$ cat config.mk
export PLATFORM = asap7
export DESIGN_NAME = burst_sequencer
export DESIGN_NICKNAME = d
export VERILOG_FILES = /design/src/rtl/burst_sequencer.sv
export SDC_FILE = /design/constraint.sdc
export NUM_CORES = 1
export LEC_CHECK = 0
export ABC_CLOCK_PERIOD_IN_PS = 520
export BUFFER_PORTS_ARGS = -buffer_cell BUFx3_ASAP7_75t_R
export CORE_UTILIZATION = 57
export CORNER = WC
export CTS_CLUSTER_DIAMETER = 20
export DETAILED_ROUTE_END_ITERATION = 10
export GPL_ROUTABILITY_DRIVEN = 0
export PLACE_DENSITY = 0.91
export SETUP_SLACK_MARGIN = 40.0
export SYNTH_ARGS = -nofsm -noshare
export SYNTH_HDL_FRONTEND = slang
export SYNTH_SLANG_ARGS = --single-unit
$ cat constraint.sdc
# times in ps, capacitances in fF
create_clock -name clk -period 520 [get_ports clk]
set_clock_uncertainty 20 [all_clocks]
set_input_delay 78 -clock clk [delete_from_list [all_inputs] [get_ports clk]]
set_output_delay 78 -clock clk [all_outputs]
set_load 5 [all_outputs]
$ cat src/rtl/burst_sequencer.sv
// Burst sequencer: drives an external address generator through one full ascending-write or descending-read sweep.
// Optional carry/beat-count consistency checker is enabled by defining BURST_SEQ_CHECK_EN.
module burst_sequencer #(
  parameter int ad_w = 4
) (
  input  logic          clk,
  input  logic          reset,
  input  logic          cmd_valid,
  input  logic          cmd_dir,
  output logic          cmd_ready,
  input  logic          abort,
  output logic          ag_reset,
  output logic          ag_preset,
  output logic          ag_en,
  output logic          ag_up_down,
  input  logic          ag_carry,
  output logic          mem_we,
  output logic          mem_re,
  output logic          busy,
  output logic          done,
  output logic          aborted,
  output logic [ad_w:0] beats,
  output logic          err
);

  typedef enum logic [1:0] {IDLE, LOAD, RUN, DONE} state_t;

  localparam logic [ad_w:0] beat_max  = {1'b1, {ad_w{1'b0}}};
  localparam logic [ad_w:0] beat_last = {1'b0, {ad_w{1'b1}}};

  state_t state;
  logic   dir;

  // Status decoded from state only; cmd_ready is additionally held low while reset is asserted.
  assign cmd_ready = (state == IDLE) && !reset;
  assign busy      = (state != IDLE);

  // NOTE: every strobe is a register loaded one edge ahead, so abort and cmd_valid
  // can only affect outputs after a clock edge, never through a combinational path.
  always_ff @(posedge clk or posedge reset) begin
    if (reset) begin
      state      <= IDLE;
      dir        <= 1'b0;
      beats      <= '0;
      ag_reset   <= 1'b1;
      ag_preset  <= 1'b0;
      ag_en      <= 1'b0;
      ag_up_down <= 1'b0;
      mem_we     <= 1'b0;
      mem_re     <= 1'b0;
      done       <= 1'b0;
      aborted    <= 1'b0;
    end else begin
      ag_reset  <= 1'b0;
      ag_preset <= 1'b0;
      done      <= 1'b0;
      aborted   <= 1'b0;
      case (state)
        IDLE: begin
          if (cmd_valid) begin
            state     <= LOAD;
            dir       <= cmd_dir;
            beats     <= '0;
            ag_reset  <= cmd_dir;
            ag_preset <= !cmd_dir;
          end
        end
        LOAD: begin
          if (abort) begin
            state    <= IDLE;
            ag_reset <= 1'b1;
            aborted  <= 1'b1;
          end else begin
            state      <= RUN;
            ag_en      <= 1'b1;
            ag_up_down <= dir;
            mem_we     <= dir;
            mem_re     <= !dir;
          end
        end
        RUN: begin
          // Abort outranks carry: the access under abort is dropped and not counted.
          if (abort) begin
            state      <= IDLE;
            ag_reset   <= 1'b1;
            aborted    <= 1'b1;
            ag_en      <= 1'b0;
            ag_up_down <= 1'b0;
            mem_we     <= 1'b0;
            mem_re     <= 1'b0;
          end else begin
            if (beats != beat_max) beats <= beats + 1'b1;
            if (ag_carry) begin
              state      <= DONE;
              done       <= 1'b1;
              ag_en      <= 1'b0;
              ag_up_down <= 1'b0;
              mem_we     <= 1'b0;
              mem_re     <= 1'b0;
            end
          end
        end
        DONE: state <= IDLE;
        default: state <= IDLE;
      endcase
    end
  end

`ifdef BURST_SEQ_CHECK_EN
  // During the last beat of a sweep the count reads 2**ad_w-1; carry must coincide with it exactly.
  always_ff @(posedge clk or posedge reset) begin
    if (reset) begin
      err <= 1'b0;
    end else if (state == RUN &&
                 ((ag_carry && beats != beat_last) || (!ag_carry && beats == beat_last))) begin
      err <= 1'b1;
    end
  end
`else
  assign err = 1'b0;
`endif

endmodule

==> results of run 1 <==
[final cells by class]
| class | instances | area (sq um) | area share |
|---|---|---|---|
| Tie cell | 16 | 0.700 | 0.0462 |
| Inverter | 19 | 0.904 | 0.0596 |
| Timing Repair Buffer | 21 | 1.82 | 0.120 |
| Clock buffer | 4 | 0.292 | 0.0192 |
| Sequential cell | 15 | 5.69 | 0.375 |
| Tap cell | 32 | 0.933 | 0.0615 |
| Multi-Input combinational cell | 46 | 4.83 | 0.318 |
[routing by layer]
layer | share of wire | global-route usage | vias to the layer above
M4 | 0.11 | 0.0255 | 10
M5 | 0.046 | 0.0241 | 0
M3 | 0.52 | 0.133 | 45
M2 | 0.32 | 0.114 | 438
M7 | 0 | 0 | -
M1 | - | - | 325
M6 | 0 | 0 | 0
[per-stage QoR]
stage | util | cell area [sq um] | setup WS [ps]
after floorplan | - | 12.7 | 165
final | 0.774 | 15.2 | 76.8
after CTS | 0.774 | 15.2 | 75.4
after global placement | 0.759 | 14.9 | 155
after global routing | 0.774 | 15.2 | 65.1
after detailed placement | 0.759 | 14.9 | 150
[worst max-delay path: stages (launching register included)]
cell and delay (ps):
DFFASRHQNx1 160, NAND2x1 57, NOR2x1 25, BUFx3 39
[logic make-up (layout without fill, tap and decap cells)]
group,count (synthesis),after routing,synth area share
xor+xnor,1,1,0.0133
buf+inv,24,44,0.122
flops,15,15,0.471
compound gates,21,21,0.191
simple gates,24,24,0.196
other cells,2,16,0.00725
[path summary, 6_finish.rpt]
check                                 end  slack (ps)  depth (start not counted)  startpoint
max in group asynchronous        ag_reset         382                          3       reset
worst max-delay path            cmd_ready          77                          3    state[0]
min in group asynchronous        state[0]          33                          3       reset
worst max register to register   beats[4]         143                          4    state[0]
worst min-delay path            ag_preset           6                          2     cmd_dir
worst min register to register     mem_re          64                          1      mem_re
[layout by cell type (no fill, tap or decap), types with 2 or more instances in the layout]
| cell type | netlist | layout |
|---|---|---|
| AOI21x1 | 3 | 3 |
| AND3x1 | 5 | 5 |
| DFFASRHQNx1 | 15 | 15 |
| OAI22x1 | 3 | 3 |
| BUFx3 | 1 | 20 |
| AO21x1 | 4 | 4 |
| NAND2x1 | 4 | 4 |
| INVx1 | 17 | 17 |
| AND2x2 | 2 | 2 |
| OR2x2 | 2 | 2 |
| BUFx2 | 3 | 5 |
| NOR2x1 | 6 | 6 |
| OA21x2 | 7 | 7 |
| TIEHIx1 | 1 | 15 |
[registers in the layout (all words and copies together), names as in the netlist]
name,cells
mem_re,1
mem_we,1
dir,1
ag_en,1
ag_reset,1
done,1
aborted,1
state,2
beats,5
ag_preset,1
[cells in the mapped netlist]
| cell type | count | area (sq um) |
|---|---|---|
| OAI21x1 | 1 | 0.117 |
| BUFx2 | 3 | 0.219 |
| OR2x2 | 2 | 0.175 |
| TIELOx1 | 1 | 0.0437 |
| NAND2x1 | 4 | 0.350 |
| OAI22x1 | 3 | 0.437 |
| AND3x1 | 5 | 0.437 |
| OR3x1 | 1 | 0.0875 |
| INVx1 | 17 | 0.744 |
| NAND3x2 | 1 | 0.292 |
| AOI21x1 | 3 | 0.350 |
| INVx4 | 1 | 0.0875 |
| BUFx12f | 1 | 0.262 |
| AO32x1 | 1 | 0.117 |
| AND2x2 | 2 | 0.175 |
| AND5x1 | 1 | 0.117 |
| XNOR2x2 | 1 | 0.160 |
| OR4x1 | 1 | 0.102 |
| OA211x2 | 1 | 0.117 |
| NOR2x1 | 6 | 0.525 |
| DFFASRHQNx1 | 15 | 5.69 |
| OR3x2 | 1 | 0.102 |
| INVx3 | 1 | 0.0729 |
| TIEHIx1 | 1 | 0.0437 |
| BUFx3 | 1 | 0.0875 |
| AO21x1 | 4 | 0.350 |
| OA21x2 | 7 | 0.714 |
| AO21x2 | 1 | 0.102 |
[where the power goes]
group	internal [mW]	total [mW]	switching, mW	leakage, nW
Clock	0.00607	0.0140	0.00791	3.77
Combinational	0.0240	0.0575	0.0334	126
Sequential	0.0324	0.0419	0.00951	31.4
Total	0.0625	0.113	0.0508	161
==> flow_summary.yaml, run 1 <==
floorplanning:
  chipHeight_um: 6.60
  die_w_um: 6.60
  core_area_sq_um: 19.6
  design.die.area_sq_um: 43.6
  row_count: 16
  start_util: 0.616
  ios: 22
global_route:
  overflow: 0
  grt_start_max_net_pins: 16
  track_usage: 0.0610
  grt_pass1_vias: 814
  grt_pass1_wl_um: 335
pwr:
  total_power_mw: 0.113
  leakagePower_nw: 161
  irDropWorstVdd_mv: 2.19
  power_density_mw_per_mm2: 7480
cts:
  cts_tree: "done"
  cts.clk_slew.worst_paths_ps: 39
  cts_hold_buf: 0
  cts_setup_buffers: 0
  clk_latency_ps: 63
  cts_buffers: 3
  cts_resized: 0
  cts_buffer_depth: 2
  clock_sinks: 15
  h-tree-depth: 1
  cts-root-buf: "BUFx2"
cells_and_area:
  fillCellCount: 116
  antenna_cells: 0
  drive_gt1_frac: 0.355
  stdcell_count: 153
  syn_to_final_growth_pct: 25.6
  nNetsFinal: 128
hold_path:
  min_path_type: "primary input to flip-flop"
drt:
  drt-wirelength-per-cell_um: 1.28
  drc: 0
  routed_wl_um: 196
  firstDrtPassIters: 3
  wl_m4_um: 21
  vias: 818
  viasPerCell: 5.35
  antenna_left: 0
  drt-initial-drc-count: 3
  m3_wirelength_um: 102
  m2Wirelength_um: 63
timing:
  hold_violations: 0
  fin_tns_setup_ps: 0
  slew_viol_final: 0
  hold_slack_ps: 6.39
  worst_pin_slew_ps: 168
  fin_crit_ps: 443
  relSlewSlack: 0.476
  fin_crit_sh: 0.852
  setup_viol: 0
  rsz0062_at_grt: "no"
  fmaxAchievable_mhz: 2260
critical_path:
  worstPathRequired_ps: 422
  start_kind: "flip-flop"
  endpoint_kind: "primary output"
  cp_max_fo: 9
  worstPathArrival_ps: 345
  worst-setup-path-type: "flip-flop to primary output"
outcome:
  outcome: "finished, final reports clean"
synthesis:
  syn-cell-area_sq_um: 12.1
  ys_ff_latch: 15
  seq_area_frac_synth: 0.471
  netlist_instances: 87
  yosysWarnings: 1
  ys_types: 28
  postSynthAreaPerCell_sq_um: 0.139
placement:
  place.port_buffers: 20
  numPlacedInstances: 149
  hpwl_um: 165
job:
  drv_cap: 0
Power figures use the tool's default switching activity.
==> run 2, diff against run 1 <==
--- a/config.mk
+++ b/config.mk
@@ -6,11 +6,12 @@
 export NUM_CORES = 1
 export LEC_CHECK = 0
 export ABC_CLOCK_PERIOD_IN_PS = 520
-export BUFFER_PORTS_ARGS = -buffer_cell BUFx3_ASAP7_75t_R
-export CORE_UTILIZATION = 57
+export CORE_MARGIN = 2
+export CORE_UTILIZATION = 65
 export CORNER = WC
 export CTS_CLUSTER_DIAMETER = 20
 export DETAILED_ROUTE_END_ITERATION = 10
+export DONT_BUFFER_PORTS = 1
 export GPL_ROUTABILITY_DRIVEN = 0
 export PLACE_DENSITY = 0.91
 export SETUP_SLACK_MARGIN = 40.0
==> flow_summary.yaml, run 2 (synthesis results as in run 1) <==
timing:
  fmaxAchievable_mhz: 2280
  setup_viol: 0
  hold_violations: 0
  worst_pin_slew_ps: 203
  fin_crit_ps: 438
  slew_viol_final: 0
  relSlewSlack: 0.366
  fin_tns_setup_ps: 0
  rsz0062_at_grt: "no"
  fin_crit_sh: 0.842
critical_path:
  endpoint_kind: "primary output"
  start_kind: "flip-flop"
  worstPathRequired_ps: 422
  r2r_start: "state[0]"
  critPathLaunch: "state[0]"
  reg2reg_to: "beats[4]"
  reg2reg_depth: 4
  worst-setup-path-type: "flip-flop to primary output"
  rrSetupSlack_ps: 144
  cp_max_fo: 9
  worstPathArrival_ps: 340
drt:
  drt-wirelength-per-cell_um: 1.70
  firstDrtPassIters: 2
  drt-initial-drc-count: 19
  vias: 796
  drc: 0
  antenna_left: 0
  routed_wl_um: 229
  viasPerCell: 5.90
cells_and_area:
  nNetsFinal: 112
  syn_to_final_growth_pct: 14.1
  fillCellCount: 81
  final_cell_area_sq_um: 13.8
  largest_reg_flops: 5
  drive_gt1_frac: 0.257
  most-common-layout-cells: "INVx1, DFFASRHQNx1, TIEHIx1"
  post-route-util: 0.808
  final_common_cell: "INVx1"
  antenna_cells: 0
  reg.largest.list: "beats x5, state x2"
  largest_register: "beats"
cts:
  cts_buffers: 3
  cts_buffer_depth: 2
  clock_sinks: 15
  cts.clk_slew.worst_paths_ps: 41
  cts-root-buf: "BUFx2"
  clk_latency_ps: 63
  h-tree-depth: 1
  cts_tree: "done"
  cts_resized: 0
placement:
  place.port_buffers: 0
  placed_cell_area_sq_um: 13.1
  hpwl_um: 182
hold_path:
  min_path_type: "primary input to flip-flop"
  whs_endpoint: "ag_en"
  min_from: "abort"
  holdPathStages: 2
global_route:
  track_usage: 0.0423
  grt_start_max_net_pins: 16
  grt_pass1_wl_um: 362
  grt_pass1_vias: 779
  overflow: 0
pwr:
  total_power_mw: 0.108
  leakagePower_nw: 125
  power_density_mw_per_mm2: 7870
  irDropWorstVdd_mv: 2.59
floorplanning:
  design.die.area_sq_um: 69.0
  ios: 22
  start_util: 0.708
  core_area_sq_um: 17.1
  die_w_um: 8.31
  row_count: 15
  chipHeight_um: 8.31
outcome:
  outcome: "finished, final reports clean"
job:
  drv_cap: 0
-- run 2: changes by cell type in the layout (fill, tap and decap cells not counted) --
cell	previous run	this run
BUFx10	0	1
BUFx2	5	8
BUFx3	20	0
-- run 2: routing by layer --
layer | wire [um] | part of all wire | track usage | vias up
M1 | - | - | - | 293
M2 | 68 | 0.30 | 0.0695 | 427
M3 | 122 | 0.53 | 0.0947 | 57
M4 | 23 | 0.10 | 0.0222 | 19
M5 | 15 | 0.066 | 0.0188 | 0
M6 | 0 | 0 | 0 | 0
M7 | 0 | 0 | 0 | -
-- run 2: final cells by class --
cell class                 count  area (sq um)  share of cell area
clock buffer                   4         0.423              0.0307
multi-input combinational     46          4.83               0.350
tap                           30         0.875              0.0635
inverter                      19         0.904              0.0656
timing repair buffer           5         0.365              0.0265
tie                           16         0.700              0.0508
sequential                    15          5.69               0.413
-- run 2: per-stage QoR --
stage	hold slack, ps	setup WS (ps)	instances
2_1_floorplan	50.8	165	101
3_3_place_gp	52.0	155	127
3_5_place_dp	52.4	150	127
4_1_cts	1.25	84.6	134
5_1_grt	1.81	70.1	135
6_report	4.95	82.3	135
-- run 2: how the worst max path moves through the flow --
stage | slack (ps) | to | cells past startpoint
floorplan | 165 | beats[1] | 5
global placement | 155 | beats[4] | 4
global route | 70 | busy | 2
CTS | 85 | busy | 2
detailed placement | 150 | beats[4] | 4
finish | 82 | busy | 2
-- run 2: worst max-delay path, cell delays in order, from the launching register on --
cell and delay [ps]:
DFFASRHQNx1 162, NAND2x1 57, BUFx2 56
-- run 2: power by group --
part	total [mW]	switching, mW	internal [mW]	leakage (nW)
clock network	0.0194	0.00850	0.0109	7.07
logic	0.0469	0.0314	0.0153	86.8
registers	0.0422	0.00974	0.0324	31.4
-- run 2: timing repair --
action                                 4_1_cts  5_1_grt
setup buffers                                0        0
endpoints found under the hold margin        5        1
hold buffers                                 3        1
==> run 3, diff against run 2 <==
--- a/config.mk
+++ b/config.mk
@@ -5,15 +5,15 @@
 export SDC_FILE = /design/constraint.sdc
 export NUM_CORES = 1
 export LEC_CHECK = 0
-export ABC_CLOCK_PERIOD_IN_PS = 520
+export ABC_CLOCK_PERIOD_IN_PS = 410
 export CORE_MARGIN = 2
-export CORE_UTILIZATION = 65
+export CORE_UTILIZATION = 60
 export CORNER = WC
 export CTS_CLUSTER_DIAMETER = 20
 export DETAILED_ROUTE_END_ITERATION = 10
 export DONT_BUFFER_PORTS = 1
 export GPL_ROUTABILITY_DRIVEN = 0
-export PLACE_DENSITY = 0.91
+export PLACE_DENSITY = 0.85
 export SETUP_SLACK_MARGIN = 40.0
 export SYNTH_ARGS = -nofsm -noshare
 export SYNTH_HDL_FRONTEND = slang
==> constraint.sdc (replaced) <==
# times in ps, capacitances in fF
create_clock -name clk -period 410 [get_ports clk]
set_clock_uncertainty 20 [all_clocks]
set_input_delay 61.5 -clock clk [delete_from_list [all_inputs] [get_ports clk]]
set_output_delay 61.5 -clock clk [all_outputs]
set_load 5 [all_outputs]
==> flow_summary.yaml, run 3 (synthesis results as in run 1) <==
pwr:
  irDropWorstVdd_mv: 3.21
  switching_share: 0.465
  power_density_mw_per_mm2: 9390
  pwr-share-comb: 0.518
  clkPwrFrac: 0.131
  leakagePower_nw: 138
  switchingPower_mw: 0.0641
  pwr-share-seq: 0.352
  intPower_mw: 0.0736
drt:
  drt-wirelength-per-cell_um: 1.44
  viasPerCell: 5.60
  vias: 840
  drc: 0
  firstDrtPassIters: 2
  antenna_left: 0
  routed_wl_um: 216
  drt-initial-drc-count: 24
cells_and_area:
  final_common_cell: "BUFx2"
  antenna_cells: 0
  largest_reg_flops: 5
  fillCellCount: 93
  post-route-util: 0.767
  syn_to_final_growth_pct: 21.5
  most-common-layout-cells: "BUFx2, INVx1, DFFASRHQNx1, TIEHIx1, OA21x2"
  reg.largest.list: "beats x5, state x2"
  largest_register: "beats"
  drive_gt1_frac: 0.339
  nNetsFinal: 125
timing:
  rsz0062_at_grt: "no"
  fmaxAchievable_mhz: 2790
  hold_violations: 0
  fin_tns_setup_ps: 0
  worst_pin_slew_ps: 158
  relSlewSlack: 0.508
  setup_viol: 0
  fin_crit_ps: 358
  slew_viol_final: 0
  fin_crit_sh: 0.873
floorplanning:
  core_area_sq_um: 19.1
  design.die.area_sq_um: 72.0
  ios: 22
  row_count: 16
  start_util: 0.631
  chipHeight_um: 8.49
  die_w_um: 8.49
global_route:
  grt_start_max_net_pins: 15
  grt_pass1_vias: 760
  track_usage: 0.0389
  grt_pass1_wl_um: 348
  overflow: 0
cts:
  cts_buffer_depth: 2
  cts_tree: "done"
  cts_buffers: 3
  h-tree-depth: 1
  clock_sinks: 15
  cts-root-buf: "BUFx2"
  cts.clk_slew.worst_paths_ps: 41
  clk_latency_ps: 63
  cts_resized: 0
critical_path:
  cp_slowest_stage_delay_ps: 98
  endpoint_kind: "primary output"
  worstPathArrival_ps: 276
  cp_max_fo: 5
  start_kind: "flip-flop"
  critPathMostFrequentCell: "BUFx2"
  path_cells: "BUFx2 -> INVx1 -> BUFx2"
  slowest_stage: "DFFASRHQNx1"
  worstPathRequired_ps: 329
  worst-setup-path-type: "flip-flop to primary output"
  reg2reg_depth: 4
  rrSetupSlack_ps: 54
job:
  drv_cap: 0
placement:
  place.port_buffers: 0
  hpwl_um: 168
hold_path:
  min_path_type: "primary input to flip-flop"
  holdPathStages: 2
outcome:
  outcome: "finished, final reports clean"
run 3: changes by cell type in the layout (fill, tap and decap cells not counted), sizes merged:
cell	delta
BUF	+13
run 3: what timing repair did:
action | in CTS | in global routing
hold buffers | 9 | 0
setup buffers | 4 | 0
setup endpoints to repair | 2 | 0
endpoints found under the hold margin | 7 | 0
run 3: power by group through the flow:
stage	Clock, mW	Combinational, mW	Sequential [mW]
detailed placement	0	0.0620	0.0528
CTS	0.0182	0.0712	0.0485
floorplan	0	0.0639	0.0486
global placement	0	0.0616	0.0525
global route	0.0191	0.0743	0.0492
finish	0.0180	0.0713	0.0485
run 3: cell type report:
| cell class | instances | area (sq um) | share of cell area |
|---|---|---|---|
| Multi-Input combinational cell | 46 | 4.83 | 0.329 |
| Tie cell | 16 | 0.700 | 0.0477 |
| Tap cell | 32 | 0.933 | 0.0636 |
| Timing Repair Buffer | 18 | 1.33 | 0.0905 |
| Sequential cell | 15 | 5.69 | 0.388 |
| Clock buffer | 4 | 0.292 | 0.0199 |
| Inverter | 19 | 0.904 | 0.0616 |
run 3: worst paths after layout:
path / to / start
worst max-delay path: beats[0] / beats[0]
worst min-delay path: dir / cmd_valid
worst max register to register: beats[4] / beats[1]
worst min register to register: mem_re / mem_re
max in group asynchronous: aborted / reset
min in group asynchronous: ag_reset / reset
run 3: layer usage:
layer  up-vias  GRT usage  wire length [um]
M7           -          0                 0
M6           0          0                 0
M5           0     0.0137                 9
M4          12     0.0276                34
M3          61     0.0714                97
M2         448     0.0792                74
M1         319          -                 -
run 3: through the flow:
stage / setup WS (ps) / hold slack [ps] / power [mW] / std cells / area (sq um)
2_1_floorplan: 55.5 / 34.3 / 0.113 / 101 / 12.7
3_3_place_gp: 56.8 / 21.3 / 0.114 / 133 / 13.4
3_5_place_dp: 50.6 / 20.7 / 0.115 / 133 / 13.4
4_1_cts: 52.3 / 1.75 / 0.138 / 150 / 14.7
5_1_grt: 44.5 / 2.89 / 0.143 / 150 / 14.7
6_report: 52.1 / 2.96 / 0.138 / 150 / 14.7
run 3: worst max-delay path: cells and delay by family (launching register included):
kind / cells / cell delay [ps]
buf+inv: 3 / 116
flops: 1 / 98
